==> src/rtl/pipe_stage_reg.sv <==
// pipe_stage_reg: valid/ready pipeline register with a 2-entry skid buffer, flush and a starvation counter.
// Ports:
//   clk, reset          rising-edge clock, asynchronous active-high reset
//   in_valid/in_ready   upstream handshake (in_ready is registered)
//   in_ctrl, in_data    upstream control bundle and payload
//   flush               synchronous squash of held and incoming entries
//   out_valid/out_ready downstream handshake
//   out_ctrl, out_data  downstream control bundle (NOP on bubbles) and payload
//   bubble_cnt          saturating count of cycles downstream was ready but starved
module pipe_stage_reg #(
    parameter int DATA_W = 32,
    parameter int CTRL_W = 11,
    parameter logic [CTRL_W-1:0] CTRL_NOP = '0,
    parameter int CNT_W = 16
) (
    input  logic              clk,
    input  logic              reset,
    input  logic              in_valid,
    output logic              in_ready,
    input  logic [CTRL_W-1:0] in_ctrl,
    input  logic [DATA_W-1:0] in_data,
    input  logic              flush,
    output logic              out_valid,
    input  logic              out_ready,
    output logic [CTRL_W-1:0] out_ctrl,
    output logic [DATA_W-1:0] out_data,
    output logic [CNT_W-1:0]  bubble_cnt
);
    logic              m_valid, s_valid, m_valid_n, s_valid_n;
    logic [CTRL_W-1:0] m_ctrl, s_ctrl, m_ctrl_n, s_ctrl_n;
    logic [DATA_W-1:0] m_data, s_data, m_data_n, s_data_n;
    logic              accept, m_free;

    assign accept    = in_valid & in_ready;
    assign m_free    = !m_valid | out_ready;
    assign out_valid = m_valid;
    assign out_ctrl  = m_valid ? m_ctrl : CTRL_NOP;
    assign out_data  = m_data;

    always_comb begin
        m_valid_n = m_valid;
        m_ctrl_n  = m_ctrl;
        m_data_n  = m_data;
        s_valid_n = s_valid;
        s_ctrl_n  = s_ctrl;
        s_data_n  = s_data;
        if (flush) begin
            m_valid_n = 1'b0;
            s_valid_n = 1'b0;
            m_ctrl_n  = CTRL_NOP;
            s_ctrl_n  = CTRL_NOP;
        end else if (m_free) begin
            // A full skid register always drains first; in_ready is low then, so no accept collides.
            if (s_valid) begin
                m_valid_n = 1'b1;
                m_ctrl_n  = s_ctrl;
                m_data_n  = s_data;
                s_valid_n = 1'b0;
            end else begin
                m_valid_n = accept;
                m_ctrl_n  = accept ? in_ctrl : m_ctrl;
                m_data_n  = accept ? in_data : m_data;
            end
        end else if (accept) begin
            s_valid_n = 1'b1;
            s_ctrl_n  = in_ctrl;
            s_data_n  = in_data;
        end
    end

    always_ff @(posedge clk or posedge reset) begin
        if (reset) begin
            m_valid    <= 1'b0;
            s_valid    <= 1'b0;
            m_ctrl     <= CTRL_NOP;
            s_ctrl     <= CTRL_NOP;
            m_data     <= '0;
            s_data     <= '0;
            in_ready   <= 1'b1;
            bubble_cnt <= '0;
        end else begin
            m_valid  <= m_valid_n;
            s_valid  <= s_valid_n;
            m_ctrl   <= m_ctrl_n;
            s_ctrl   <= s_ctrl_n;
            m_data   <= m_data_n;
            s_data   <= s_data_n;
            // Registered from the next skid state, so out_ready never reaches in_ready combinationally.
            in_ready <= !s_valid_n;
            if (out_ready && !m_valid && !(&bubble_cnt))
                bubble_cnt <= bubble_cnt + 1'b1;
        end
    end
endmodule
==> config.mk <==
export PLATFORM = asap7
export DESIGN_NAME = pipe_stage_reg
export DESIGN_NICKNAME = d
export VERILOG_FILES = /design/src/rtl/pipe_stage_reg.sv
export SDC_FILE = /design/constraint.sdc
export NUM_CORES = 1
export LEC_CHECK = 0
export ABC_AREA = 1
export BUFFER_PORTS_ARGS = -buffer_cell BUFx2_ASAP7_75t_R
export CAP_MARGIN = 20
export CORE_UTILIZATION = 36
export CORNER = BC
export CTS_CLUSTER_SIZE = 8
export DETAILED_ROUTE_END_ITERATION = 12
export HOLD_SLACK_MARGIN = 2.0
export PLACE_DENSITY = 0.58
export SLEW_MARGIN = 20
export SYNTH_ARGS = -nofsm -noshare
export SYNTH_HDL_FRONTEND = slang
export SYNTH_SLANG_ARGS = --single-unit
==> constraint.sdc <==
# times in ps, capacitances in fF
create_clock -name clk -period 340 [get_ports clk]
set_input_delay 0 -clock clk [delete_from_list [all_inputs] [get_ports clk]]
set_output_delay 0 -clock clk [all_outputs]
set_load 2 [all_outputs]
==> results_dict.tcl <==
set metrics [dict create \
    grt_max_degree 67 \
    worstSkewPairLatency_ps 50 \
    rsz0062_at_grt "no" \
    status "completed" \
    worst_hold_path.endpoint "m_ctrl[8]" \
    overflow 0 \
    synth_area_per_cell_sq_um 0.1451 \
    grt_pass1_vias 5888 \
    io_pins 109 \
    wl_per_cell_microns 1.609 \
    ant_nets 0 \
    layout-drive-gt1-share_pct 41.52 \
    grt_use_total_pct 7.449 \
    hpwl_microns 1173 \
    ir_worst_vdd_uv 3779 \
    hold_class "primary input to flop" \
    cts-root-buf "BUFx4" \
    hold_path.startpoint "in_ctrl[8]" \
    worst_hold_slack_ps 9.071 \
    r2r_cells 6 \
    relSlewSlack_pct 51.81 \
    crit_path_end_kind "flop" \
    startpoint "s_valid" \
    initial_utilization_pct 36.80 \
    yosys_warnings 1 \
    cp_max_fo 66 \
    fillers 1182 \
    wl_m2_microns 683 \
    power_leakage_nw 52.01 \
    dp_slack_ps 131.6 \
    die-height_microns 16.88 \
    yosys_register_bits 105 \
    synth_cell_type_count 26 \
    rows 54 \
    final_cell_area_sq_um 109.7 \
    wirelength_microns 1701 \
    nNetsFinal 993 \
    path_class "flop to flop" \
    drt-initial-drc-count 111 \
    fmax_mhz 4417 \
    drv_cap 0 \
    clk_path_buf_depth 2 \
    fin_crit_ps 226.4 \
    critPathLaunchType "flop" \
    die_area_sq_um 284.8 \
    synth_cells 549 \
    cts_setup_buffers 0 \
    areaGrowthSynthToFinish_pct 37.66 \
    setup_slack_ps 113.6 \
    drv_slew 0 \
    fin_skew_ps 3.497 \
    min_path_cells 7 \
    rrSetupSlack_ps 114 \
    grt_first_pass_wirelength_microns 2777 \
    die_x_microns 16.88 \
    dpl_cell_area_sq_um 93.50 \
    cts-buffers-inserted 9 \
    design.core.area_sq_um 216.5 \
    r2r_end "m_ctrl[4]" \
    vias 6084 \
    powerDensity_mw_per_mm2 12560 \
    syn_area_sq_um 79.68 \
    clk_pin_slew_ps 22 \
    arrival_ps 264 \
    wl_m4_microns 118 \
    ys_seq_area_share_pct 49.95 \
    drc 0 \
    crit_required_ps 378 \
    hold_violations 0 \
    setup_viol 0 \
    diodes 0 \
    tns_ps 0 \
    routed-wl-m3_microns 831 \
    port-buffer-count 108 \
    routed_via_density 5.756 \
    drt-pass1-iter-count 4 \
    h-tree-depth 3 \
    timing.rr.start "s_valid" \
    gp_congestion 0.5421 \
    fin_crit_sh_pct 66.59 \
    cts_tree "done" \
    clock_sinks 105 \
    worstMarginPinSlew_ps 154.2 \
]
timing repair:
item | CTS | global route
hold endpoints to repair | 153 | 25
hold buffers | 173 | 24
gates resized for setup | 0 | 0
state kept, by name, summed over array words and instances (netlist names):
name        flops
out_data       32
s_data         32
bubble_cnt     16
m_ctrl         11
s_ctrl         11
in_ready        1
out_valid       1
s_valid         1
cell type report:
class                      instances  area [sq um]  share of cell area, %
sequential                       105         39.80                  36.29
multi-input combinational        339         34.00                  31.00
timing repair buffer             312         23.02                  20.99
tie                              105         4.593                  4.187
inverter                          73         3.295                  3.004
tap                              108         3.149                  2.871
clock buffer                      12         1.560                  1.422
clock inverter                     3        0.2624                 0.2393
per-stage QoR:
step | utilization [%] | total power [W] | instances
after floorplan | - | 0.0009313 | 653
after global placement | 43.19 | 0.001027 | 845
after detailed placement | 43.19 | 0.001033 | 845
after CTS | 49.85 | 0.001378 | 1033
after global routing | 50.66 | 0.001428 | 1057
final | 50.66 | 0.001378 | 1057
metal layers:
layer / track usage, % / vias to the layer above
M7: 0 / -
M2: 17.22 / 3312
M1: - / 2431
M6: 0 / 0
M3: 14.82 / 265
M5: 2.558 / 2
M4: 1.932 / 74
where the power goes:
part	internal [W]	switching [W]	leakage, nW
Sequential	0.000512	0.0000841	12.1
Clock	0.000122	0.000156	1.49
Combinational	0.000264	0.000240	38.4
Yosys cell counts, drive strengths merged:
cell	count	area (sq um)
NAND2	58	5.424
OAI22	22	3.208
OAI21	5	0.5832
AND3	34	2.974
AO21	80	6.998
TIEHI	1	0.04374
INV	73	3.281
NOR2	79	7.319
NAND3	4	0.7727
XOR2	10	1.648
AND2	6	0.6415
OR2	1	0.08748
BUF	31	2.610
OA21	32	3.266
DFFASRHQN	105	39.80
NOR3	2	0.3208
AOI21	6	0.6998
worst max-delay path, cell delays in order, from the launching register on:
cell	delay [ps]
DFFASRHQNx1	50
BUFx6f	34
INVx2	52
NOR2x1	17
AO21x1	20
OAI22x1	11
BUFx2	19
worst max-delay path by stage:
stage / end / slack [ps]
after floorplan: in_ready / 66
after global placement: s_data[25] / 135
after detailed placement: s_data[16] / 132
after CTS: m_ctrl[4] / 119
after global routing: m_ctrl[4] / 106
final: m_ctrl[4] / 114
logic make-up (layout without fill, tap and decap cells):
| group | count (synthesis) | in the layout | synth area share, % |
|---|---|---|---|
| AOI/OAI and AO/OA | 145 | 145 | 18.52 |
| xor gates and xnor gates | 10 | 10 | 2.068 |
| buffers and inverters | 104 | 400 | 7.392 |
| DFF | 105 | 105 | 49.95 |
| other | 1 | 105 | 0.05489 |
| and+or+nand+nor | 184 | 184 | 22.01 |
layout by cell type (no fill, tap or decap), types with 6 or more instances in the layout:
cell type / n
AND3x1: 34
BUFx4: 9
DFFASRHQNx1: 105
NOR2x2: 7
INVx1: 67
BUFx2: 305
NAND2x2: 7
NAND2x1: 51
OAI22x1: 22
AO21x1: 80
XOR2x2: 7
AOI21x1: 6
NOR2x1: 72
TIEHIx1: 105
OA21x2: 32
Note: power is estimated with default switching activity, not from simulation.
